[src/rtl/serial_operand_feeder.sv]
// Loads a pair of parallel operands plus carry-in and streams them LSB-first to a
// bit-serial adder, framing each operand set with first/last and holding the adder in reset between frames.
module serial_operand_feeder #(
    parameter int WIDTH = 8
) (
    input  logic             clk,
    input  logic             reset,
    input  logic             in_valid,
    output logic             in_ready,
    input  logic [WIDTH-1:0] op_a,
    input  logic [WIDTH-1:0] op_b,
    input  logic             op_cin,
    input  logic             abort,
    output logic             a,
    output logic             b,
    output logic             cin,
    output logic             adder_rst,
    output logic             first,
    output logic             last,
    output logic             busy
);

    localparam int CNT_W = $clog2(WIDTH);
    localparam logic [CNT_W-1:0] CNT_LAST = CNT_W'(WIDTH - 1);

    typedef enum logic {
        IDLE,
        SHIFT
    } state_t;

    state_t           state_q, state_d;
    logic [CNT_W-1:0] cnt_q, cnt_d;
    logic [WIDTH-1:0] sh_a_q, sh_a_d;
    logic [WIDTH-1:0] sh_b_q, sh_b_d;
    logic             carry_q, carry_d;

    logic a_q, a_d;
    logic b_q, b_d;
    logic cin_out_q, cin_out_d;
    logic first_q, first_d;
    logic last_q, last_d;
    logic busy_q, busy_d;
    logic adder_rst_q, adder_rst_d;

    assign in_ready  = (state_q == IDLE);
    assign a         = a_q;
    assign b         = b_q;
    assign cin       = cin_out_q;
    assign first     = first_q;
    assign last      = last_q;
    assign busy      = busy_q;
    assign adder_rst = adder_rst_q;

    always_comb begin
        state_d     = state_q;
        cnt_d       = cnt_q;
        sh_a_d      = sh_a_q;
        sh_b_d      = sh_b_q;
        carry_d     = carry_q;
        a_d         = 1'b0;
        b_d         = 1'b0;
        cin_out_d   = 1'b0;
        first_d     = 1'b0;
        last_d      = 1'b0;
        busy_d      = 1'b0;
        adder_rst_d = 1'b1;

        case (state_q)
            IDLE: begin
                if (in_valid) begin
                    state_d = SHIFT;
                    cnt_d   = '0;
                    sh_a_d  = op_a;
                    sh_b_d  = op_b;
                    carry_d = op_cin;
                end
            end
            SHIFT: begin
                // An abort leaves every output at its idle default on the next edge.
                if (abort) begin
                    state_d = IDLE;
                end else begin
                    a_d         = sh_a_q[0];
                    b_d         = sh_b_q[0];
                    cin_out_d   = carry_q & (cnt_q == '0);
                    first_d     = (cnt_q == '0);
                    last_d      = (cnt_q == CNT_LAST);
                    busy_d      = 1'b1;
                    adder_rst_d = 1'b0;
                    sh_a_d      = {1'b0, sh_a_q[WIDTH-1:1]};
                    sh_b_d      = {1'b0, sh_b_q[WIDTH-1:1]};
                    cnt_d       = cnt_q + CNT_W'(1);
                    if (cnt_q == CNT_LAST) begin
                        state_d = IDLE;
                    end
                end
            end
            default: begin
                state_d = IDLE;
            end
        endcase
    end

    always_ff @(posedge clk or negedge reset) begin
        if (!reset) begin
            state_q     <= IDLE;
            cnt_q       <= '0;
            a_q         <= 1'b0;
            b_q         <= 1'b0;
            cin_out_q   <= 1'b0;
            first_q     <= 1'b0;
            last_q      <= 1'b0;
            busy_q      <= 1'b0;
            adder_rst_q <= 1'b1;
        end else begin
            state_q     <= state_d;
            cnt_q       <= cnt_d;
            a_q         <= a_d;
            b_q         <= b_d;
            cin_out_q   <= cin_out_d;
            first_q     <= first_d;
            last_q      <= last_d;
            busy_q      <= busy_d;
            adder_rst_q <= adder_rst_d;
        end
    end

    // Operand storage is only read while SHIFT is active, so it needs no reset.
    always_ff @(posedge clk) begin
        sh_a_q  <= sh_a_d;
        sh_b_q  <= sh_b_d;
        carry_q <= carry_d;
    end

endmodule

[config.mk]
export PLATFORM = ihp-sg13g2
export DESIGN_NAME = serial_operand_feeder
export DESIGN_NICKNAME = d
export VERILOG_FILES = /design/src/rtl/serial_operand_feeder.sv
export SDC_FILE = /design/constraint.sdc
export NUM_CORES = 1
export LEC_CHECK = 0
export BUFFER_PORTS_ARGS = -buffer_cell sg13g2_buf_2
export CAP_MARGIN = 20
export CORE_MARGIN = 24
export CORE_UTILIZATION = 28
export CTS_BUF_LIST = sg13g2_buf_4 sg13g2_buf_8
export DETAILED_ROUTE_END_ITERATION = 10
export PLACE_DENSITY_LB_ADDON = 0.12
export SLEW_MARGIN = 30
export SYNTH_ARGS = -nofsm -noshare
export SYNTH_HDL_FRONTEND = slang
export SYNTH_SLANG_ARGS = --single-unit
[constraint.sdc]
create_clock -name clk -period 1.8 [get_ports clk]
set_clock_uncertainty 0.1 [all_clocks]
set_input_delay 0.36 -clock clk [delete_from_list [all_inputs] [get_ports clk]]
set_output_delay 0.36 -clock clk [all_outputs]
set_load 0.01 [all_outputs]
==> results of run 1 <==
==> power groups by stage <==
stage	clock (mW)	sequential, mW	combinational (mW)
6_report	0.233	1.06	0.247
5_1_grt	0.269	1.08	0.280
4_1_cts	0.246	1.07	0.250
3_5_place_dp	0	1.08	0.250
2_1_floorplan	0	1.06	0.193
3_3_place_gp	0	1.07	0.242
==> cell type report <==
type	instances	area, sq um
sequential	28	1370
timing repair buffer	41	348
fill	587	5680
clock buffer	5	72.6
inverter	4	21.8
tie	17	123
multi-input combinational	99	1050
==> worst max-delay path by stage <==
stage                  start   endpoint  slack [ns]  cells past startpoint
CTS                  state_q   in_ready        0.61                      2
detailed placement     abort  sh_a_q[0]        0.52                      6
global placement    in_valid  sh_b_q[1]        0.55                      5
global route         state_q   in_ready        0.55                      2
finish               state_q   in_ready        0.63                      2
floorplan           in_valid    carry_q        0.83                      4
==> placed cells by master (no fill, tap or decap), drive strengths merged, types with 2 or more instances in the layout <==
cell type  count
buf           46
dfrbpq        28
a21oi         20
o21ai         17
tiehi         17
nor2          16
mux2          15
nand2b        15
and2           5
inv            4
nand3          4
xor2           2
==> flip-flops by register name (all words and copies together), names as in the netlist <==
name and flops:
sh_a_q 8, state_q 1, b 1, a 1, busy 1, sh_b_q 8, adder_rst 1, last 1
first 1, carry_q 1, cin 1, cnt_q 3
==> cell usage after synthesis (2+ instances only) <==
library cell / n
a21oi_1: 20
and2_1: 5
buf_1: 2
buf_2: 5
buf_8: 3
dfrbpq_1: 28
inv_1: 4
mux2_1: 15
nand2b_1: 14
nand3_1: 4
nor2_1: 16
o21ai_1: 17
xor2_1: 2
==> kinds of logic (layout without fill, tap and decap cells) <==
group                  Yosys count  count (layout)  share of synthesized area, %
AO/OA/AOI/OAI                   38              38                          13.5
XOR/XNOR                         3               3                          1.69
buffers and inverters           14              50                          5.91
flip-flops                      28              28                          53.2
multiplexers                    15              15                          10.6
other                            1              17                         0.281
AND/OR/NAND/NOR                 43              43                          14.8
==> routing by layer <==
metal / part of all wire, % / GRT usage (%)
Metal2: 55 / 7.99
Metal3: 45 / 5.10
Metal4: 0.20 / 0
Metal5: 0 / 0
==> critical path, stage by stage, from the launching register on <==
cell and delay [ns]:
dfrbpq_1 0.26, inv_1 0.14, buf_2 0.12
==> through the flow <==
step	util [%]	power (mW)
floorplan	-	1.25
global placement	33.6	1.32
detailed placement	33.6	1.33
CTS	34.4	1.56
global route	34.4	1.63
finish	34.4	1.54
==> impl_metrics.ini, run 1 <==
[synth]
synth_top_area_share_pct = 53.2
synth_cells = 142
ys_types = 20
synth.largest_area_cell = dfrbpq_1
synth_warnings = 1
ys_seq_elements = 28
syn_avg_cell_area_sq_um = 18.2
netlist_area_sq_mm = 0.00258
yosysSeqAreaShare_pct = 53.2
synthTopCellsByArea = dfrbpq_1 (53%), mux2_1 (11%), a21oi_1 (7.0%)
ys.flop_type = dfrbpq_1

[sta]
drv_fanout = 0
rsz0062_at_grt = no
fin_tns_setup_ns = 0
worst_slew_margin_rel_pct = 90.7
maxSlewViolCount = 0
layout_setup_ws_ns = 0.633
tightest_slew_ns = 0.234
holdWs_ns = 0.182
min_period_ns = 1.17
fmax_mhz = 857
final_hold_viol_count = 0
period_share_pct = 64.8
setup_viol = 0

[routing]
wl_metal4_microns = 9
drt_pass1_iterations = 4
wl_metal3_microns = 2050
metal2_length_microns = 2530
drtAntennaViolNets = 0
vias = 1037
drt-initial-drc-count = 32
vias_per_cell = 5.35
drt_wl_total_microns = 4580
drc = 0
wl_per_cell_microns = 23.6

[clock_network]
tritoncts = built
cts_sinks = 28
hold_buffers = 0
cts_buffers = 5
htreeDepth = 2
cts_resized = 0
insertion_delay_ns = 0.20
clockBufferDepth = 2
clockRootBuffer = buf_4
path_clk_slew_ns = 0.05
postCtsSetupBuffers = 0

[floorplan]
fp-row-count = 24
start_util_pct = 29.8
tap_cells = 0
die_w_microns = 144
ios = 29
core_sq_mm = 0.00867
die_h_microns = 144
dieArea_sq_mm = 0.0207

[global_routing]
grt.overflow.total = 0
grt_max_degree = 9
grt_pass1_wl_microns = 7080
grt_usage_pct = 3.19
first_global_vias = 1085
antenna_found_initial = 0

[worst_setup_path]
r2r_start = state_q
rrSetupSlack_ns = 0.84
timing.setup.critical_path_class = reg -> out
critPathArrivalTime_ns = 0.71
path_max_fanout = 8
crit_required_ns = 1.34
ff2ff_path_depth = 4
end_kind = output port
start_kind = flip-flop
reg2reg_to = cin

[power_and_ir_drop]
p_sw_share_pct = 19.9
intPower_mw = 1.24
power_density_mw_per_mm2 = 518
ir_worst_vdd_uv = 2280
p_leak_nw = 364
power.switching_uw = 308
clock_power_share_pct = 15.1
comb_power_share_pct = 16.0
seq_power_share_pct = 68.9

[placement]
io_buffers = 28
placed_area_sq_mm = 0.00291
pre_cts_slack_ns = 0.517
dp_hpwl_microns = 3690
gp_congestion = 0.471
placed_cells = 189

[job]
max_cap_violations = 0

[final_layout]
finish.instance_area_sq_mm = 0.00298
fin_nets = 217
syn_to_final_growth_pct = 15.8
final_layout_size_suffix_gt1_share_pct = 18.0
antenna_cells = 0
stdcell_count = 194

[worst_hold_path]
holdPathEnd = cin
hold_start = carry_q
hold_class = reg -> reg
min_path_cells = 1

[outcome]
status = complete, no violations
Power figures use the tool's default switching activity.
==> inputs of run 2 (changes only) <==
--- a/config.mk
+++ b/config.mk
@@ -5,6 +5,7 @@
 export SDC_FILE = /design/constraint.sdc
 export NUM_CORES = 1
 export LEC_CHECK = 0
+export ABC_AREA = 1
 export BUFFER_PORTS_ARGS = -buffer_cell sg13g2_buf_2
 export CAP_MARGIN = 20
 export CORE_MARGIN = 24
==> constraint.sdc (replaced) <==
create_clock -name clk -period 1 [get_ports clk]
set_clock_uncertainty 0.1 [all_clocks]
set_input_delay 0.2 -clock clk [delete_from_list [all_inputs] [get_ports clk]]
set_output_delay 0.2 -clock clk [all_outputs]
set_load 0.01 [all_outputs]
==> run 2 against run 1 <==
Compared with the run above: via count is 12% lower; hold slack worse by 0.11 ns; flip-flop and latch count stayed put; largest power group unchanged.
==> impl_metrics.ini, run 2 <==
[sta]
maxSlewViolCount = 0
fmax_mhz = 1040
final_hold_viol_count = 0
rsz0062_at_grt = yes
setup_viol = 0
tightest_slew_ns = 0.135
min_period_ns = 0.962
worst_slew_margin_rel_pct = 94.6
drv_fanout = 0
period_share_pct = 96.2
fin_tns_setup_ns = 0

[clock_network]
cts_buffers = 5
tritoncts = built
insertion_delay_ns = 0.20
cts_sinks = 28
path_clk_slew_ns = 0.05
clockRootBuffer = buf_4
clockBufferDepth = 2
hold_buffers = 0
htreeDepth = 2

[synth]
ys.flop_type = dfrbpq_1
synth_top_area_share_pct = 60.3
yosysSeqAreaShare_pct = 60.3
synth_cells = 124
syn_avg_cell_area_sq_um = 18.3
yosys.cell_count.top_type = dfrbpq_1
ys_types = 18
synthTopCellsByArea = dfrbpq_1 (60%), o21ai_1 (7.2%), a21oi_1 (6.4%)
synth.largest_area_cell = dfrbpq_1
synth_warnings = 1
netlist_area_sq_mm = 0.00227
ys_seq_elements = 28
synth_common_cells = dfrbpq_1 (28), o21ai_1 (18), a21oi_1 (16)

[worst_setup_path]
crit_chain = inv_8 > buf_16 > buf_16 > buf_8
path_common_cell = buf_16
slowest_stage = dfrbpq_2
critPathArrivalTime_ns = 0.66
end_kind = output port
start_kind = flip-flop
timing.setup.critical_path_class = reg -> out
rrSetupSlack_ns = 0.09
path_max_fanout = 8
crit_family = buffers and inverters
critPathBufInv = 4
crit_required_ns = 0.70
cp_slowest_stage_delay_ns = 0.22

[routing]
drtAntennaViolNets = 0
highest_layer = Metal3
drt-initial-drc-count = 35
metal2_length_microns = 2140
drt_pass1_iterations = 3
drt_wl_total_microns = 3760
wl_metal3_microns = 1620
vias = 912
drc = 0
vias_per_cell = 4.85
wl_per_cell_microns = 20.0
wl_metal4_microns = 0

[global_routing]
grt.overflow.total = 0
first_global_vias = 951
grt_max_degree = 9
grt_pass1_wl_microns = 5840
antenna_found_initial = 0
grt_usage_pct = 2.85

[power_and_ir_drop]
p_leak_nw = 318
power_density_mw_per_mm2 = 1060
comb_power_share_pct = 19.9
clock_power_share_pct = 13.5
p_sw_share_pct = 20.6
power.switching_uw = 632
intPower_mw = 2.43
ir_worst_vdd_uv = 12900
seq_power_share_pct = 66.7

[final_layout]
antenna_cells = 0
final_layout_size_suffix_gt1_share_pct = 30.9
layout_commonest_cell = buf_2
reg_top3 = sh_a_q x8, sh_b_q x8, cnt_q x3
fin_util_pct = 37.1
mostFrequentLayoutCells = buf_2 (29), dfrbpq_1 (27), o21ai_1 (18), tiehi (17), a21oi_1 (16)
syn_to_final_growth_pct = 27.4
fin_nets = 211
finish.instance_area_sq_mm = 0.00290

[placement]
gp_congestion = 0.501
dp_hpwl_microns = 3030
placed_area_sq_mm = 0.00271
io_buffers = 28

[floorplan]
die_h_microns = 138
die_w_microns = 138
tap_cells = 0
ios = 29
start_util_pct = 29.1
dieArea_sq_mm = 0.0191
fp-row-count = 23
core_sq_mm = 0.00780

[worst_hold_path]
hold_class = in -> reg

[job]
max_cap_violations = 0

[outcome]
status = complete, no violations
-- run 2: cell types whose count changed after synthesis, moves of 2 or more --
cell	change
mux2_1	-14
nor2_1	-12
nor2_2	+12
nand2_1	+7
buf_2	-5
inv_1	+5
a21oi_1	-4
and2_1	-4
nand2_2	+3
nand3_1	-3
nor2b_1	+2
xor2_1	-2
-- run 2: path summary, 6_finish.rpt --
| path | end | depth (start not counted) | from |
|---|---|---|---|
| worst max-delay path | in_ready | 4 | state_q |
| worst min-delay path | sh_b_q[7] | 3 | op_b[7] |
| worst max register to register | cin | 5 | state_q |
| worst min register to register | cin | 1 | carry_q |
| max in group asynchronous | cnt_q[1] | 2 | reset |
| min in group asynchronous | first | 1 | reset |
-- run 2: power groups by stage --
stage / Sequential (mW) / Combinational [mW] / Clock [mW]
6_report: 2.04 / 0.609 / 0.412
5_1_grt: 2.07 / 0.687 / 0.474
4_1_cts: 2.05 / 0.574 / 0.434
3_5_place_dp: 2.07 / 0.541 / 0
3_3_place_gp: 2.06 / 0.534 / 0
2_1_floorplan: 2.05 / 0.380 / 0
-- run 2: logic make-up (layout without fill, tap and decap cells) --
group / count (synthesis) / in the layout / share of synthesized area [%]
flops: 28 / 28 / 60.3
mux: 1 / 1 / 0.798
simple gates: 45 / 45 / 18.3
buf+inv: 15 / 63 / 6.70
other cells: 1 / 17 / 0.319
compound gates: 34 / 34 / 13.6
-- run 2: per-stage QoR --
step | power [mW] | worst slack [ns] | hold WS, ns | cells
global placement | 2.60 | 0.0458 | 0.174 | 180
global route | 3.23 | -0.0187 | 0.0545 | 188
detailed placement | 2.61 | 0.0490 | 0.174 | 180
CTS | 3.05 | 0.0000744 | 0.0604 | 186
floorplan | 2.43 | 0.0853 | 0.154 | 140
finish | 3.06 | 0.0384 | 0.0701 | 188
-- run 2: routing by layer --
metal	vias up	global-route usage [%]
Metal5	-	0
Metal4	0	0
Metal3	0	4.58
Metal2	371	7.09
Metal1	541	-
-- run 2: what timing repair did --
action / in CTS / in global routing
setup buffers: 1 / 2
resized for setup: 5 / 6
setup endpoints to repair: 1 / 5
hold endpoints to repair: 0 / 0
gates cloned: 0 / 0
-- run 2: final cells by class --
type                            instances  area [sq um]
Clock buffer                            5          72.6
Fill cell                             526          4910
Inverter                               10          68.9
Multi-Input combinational cell         80           742
Sequential cell                        28          1370
Tie cell                               17           123
Timing Repair Buffer                   48           515
-- run 2: worst register-to-register path: stages, from the launching register on --
cell	delay, ns
dfrbpq_2	0.22
buf_1	0.09
nand2_2	0.06
buf_2	0.11
nor3_1	0.12
and2_1	0.10
==> inputs of run 3 (changes only) <==
--- a/config.mk
+++ b/config.mk
@@ -5,14 +5,12 @@
 export SDC_FILE = /design/constraint.sdc
 export NUM_CORES = 1
 export LEC_CHECK = 0
-export ABC_AREA = 1
 export BUFFER_PORTS_ARGS = -buffer_cell sg13g2_buf_2
 export CAP_MARGIN = 20
 export CORE_MARGIN = 24
 export CORE_UTILIZATION = 28
 export CTS_BUF_LIST = sg13g2_buf_4 sg13g2_buf_8
 export DETAILED_ROUTE_END_ITERATION = 10
-export PLACE_DENSITY_LB_ADDON = 0.12
 export SLEW_MARGIN = 30
 export SYNTH_ARGS = -nofsm -noshare
 export SYNTH_HDL_FRONTEND = slang
==> run 3 against run 2 <==
Compared with the run above: design area is 5.7% higher; flip-flop and latch count stayed put; first-iteration DRC count is 31% lower; largest cell class unchanged; largest power group unchanged.
==> impl_metrics.ini, run 3 (synthesized netlist as in run 1, its figures left out) <==
[routing]
wl_metal4_microns = 12
vias = 1005
drtAntennaViolNets = 0
metal2_length_microns = 2150
drt-initial-drc-count = 24
drt_pass1_iterations = 5
vias_per_cell = 5.13
wl_per_cell_microns = 21.6
drt_wl_total_microns = 4230
drc = 0
wl_metal3_microns = 2070

[worst_setup_path]
critPathArrivalTime_ns = 0.59
start_kind = flip-flop
cp-startpoint = state_q
crit_required_ns = 0.70
rrSetupSlack_ns = 0.12
timing.setup.critical_path_class = reg -> out
r2r_start = state_q
end_kind = output port
path_max_fanout = 8

[placement]
io_buffers = 28
dp_hpwl_microns = 3450
placed_cells = 191
pre_cts_slack_ns = 0.0583
gp_congestion = 0.476
placed_area_sq_mm = 0.00298

[final_layout]
seq_area_sq_mm = 0.00137
layout_commonest_cell = buf_2
syn_to_final_growth_pct = 18.7
fin_nets = 219
mostFrequentLayoutCells = buf_2 (33), dfrbpq_1 (27), a21oi_1 (20), o21ai_1 (17), tiehi (17)
fin_util_pct = 35.3
final_layout_size_suffix_gt1_share_pct = 23.0
nFillCells = 583
stdcell_count = 196
reg_top3 = sh_a_q x8, sh_b_q x8, cnt_q x3
antenna_cells = 0
multi_input_comb_area_sq_mm = 0.00105
finish.instance_area_sq_mm = 0.00306

[sta]
fmax_mhz = 1130
final_hold_viol_count = 0
min_period_ns = 0.887
layout_setup_ws_ns = 0.113
setup_viol = 0
rsz0062_at_grt = no
worst_slew_margin_rel_pct = 94.1
maxSlewViolCount = 0
tightest_slew_ns = 0.149
fin_tns_setup_ns = 0
period_share_pct = 88.7
drv_fanout = 0
holdWs_ns = 0.0996

[clock_network]
path_clk_slew_ns = 0.05
postCtsSetupBuffers = 0
cts_sinks = 28
clockBufferDepth = 2
tritoncts = built
insertion_delay_ns = 0.19
cts_buffers = 5
clockRootBuffer = buf_4
htreeDepth = 2

[power_and_ir_drop]
comb_power_share_pct = 16.5
finalPower_mw = 2.78
power_density_mw_per_mm2 = 908
p_sw_share_pct = 19.3
seq_power_share_pct = 68.8
power.switching_uw = 538
p_leak_nw = 360
intPower_mw = 2.24
ir_worst_vdd_uv = 4250
clock_power_share_pct = 14.7

[floorplan]
die_w_microns = 144
tap_cells = 0
core_sq_mm = 0.00867
ios = 29
dieArea_sq_mm = 0.0207
start_util_pct = 29.8
die_h_microns = 144
fp-row-count = 24

[worst_hold_path]
hold_class = in -> async

[job]
max_cap_violations = 0

[global_routing]
grt.overflow.total = 0
antenna_found_initial = 0
grt_usage_pct = 2.92
grt_max_degree = 9
grt_pass1_wl_microns = 6690
first_global_vias = 1060

[outcome]
status = complete, no violations
[run 3: cell count changes in the layout (fill, tap and decap cells not counted), moves of 5 or more]
cell,change
buf_1,-6
inv_1,-5
mux2_1,+14
nand2_1,-7
nor2_1,+12
nor2_2,-12
[run 3: area by class of cell]
class,instances,area share (%)
flip-flops and latches,28,44.9
multi-input cells,99,34.2
repair buffers,43,13.8
clock buffers,5,2.37
inverters,4,0.771
tie cells,17,4.03
[run 3: critical path: stages, from the launching register on]
cell and delay (ns):
dfrbpq_2 0.22, inv_2 0.08, buf_2 0.10
[run 3: path summary, 6_finish.rpt]
check                      depth (start not counted)        end
max in group asynchronous                          2       last
setup reg to reg                                   4  sh_b_q[1]
hold reg to reg                                    1        cin
setup / recovery                                   2   in_ready
hold / removal                                     1       busy
min in group clk                                   2    carry_q
[run 3: what timing repair did]
action	CTS	global route
gates resized for setup	1	2
hold buffers	0	0
cloned	0	0
pin swaps	0	0
endpoints found under the setup margin	1	5
[run 3: layer usage]
metal / track usage [%] / share of wire, % / up-vias
Metal4: 0 / 0.28 / 0
Metal3: 5.24 / 49 / 2
Metal1: - / - / 596
Metal2: 6.55 / 51 / 407
Metal5: 0 / 0 / -
[run 3: power groups by stage]
| stage | clock [mW] | combinational [mW] | sequential (mW) |
|---|---|---|---|
| floorplan | 0 | 0.347 | 1.90 |
| global placement | 0 | 0.454 | 1.93 |
| detailed placement | 0 | 0.462 | 1.94 |
| CTS | 0.432 | 0.464 | 1.92 |
| global route | 0.469 | 0.519 | 1.94 |
| finish | 0.408 | 0.459 | 1.91 |
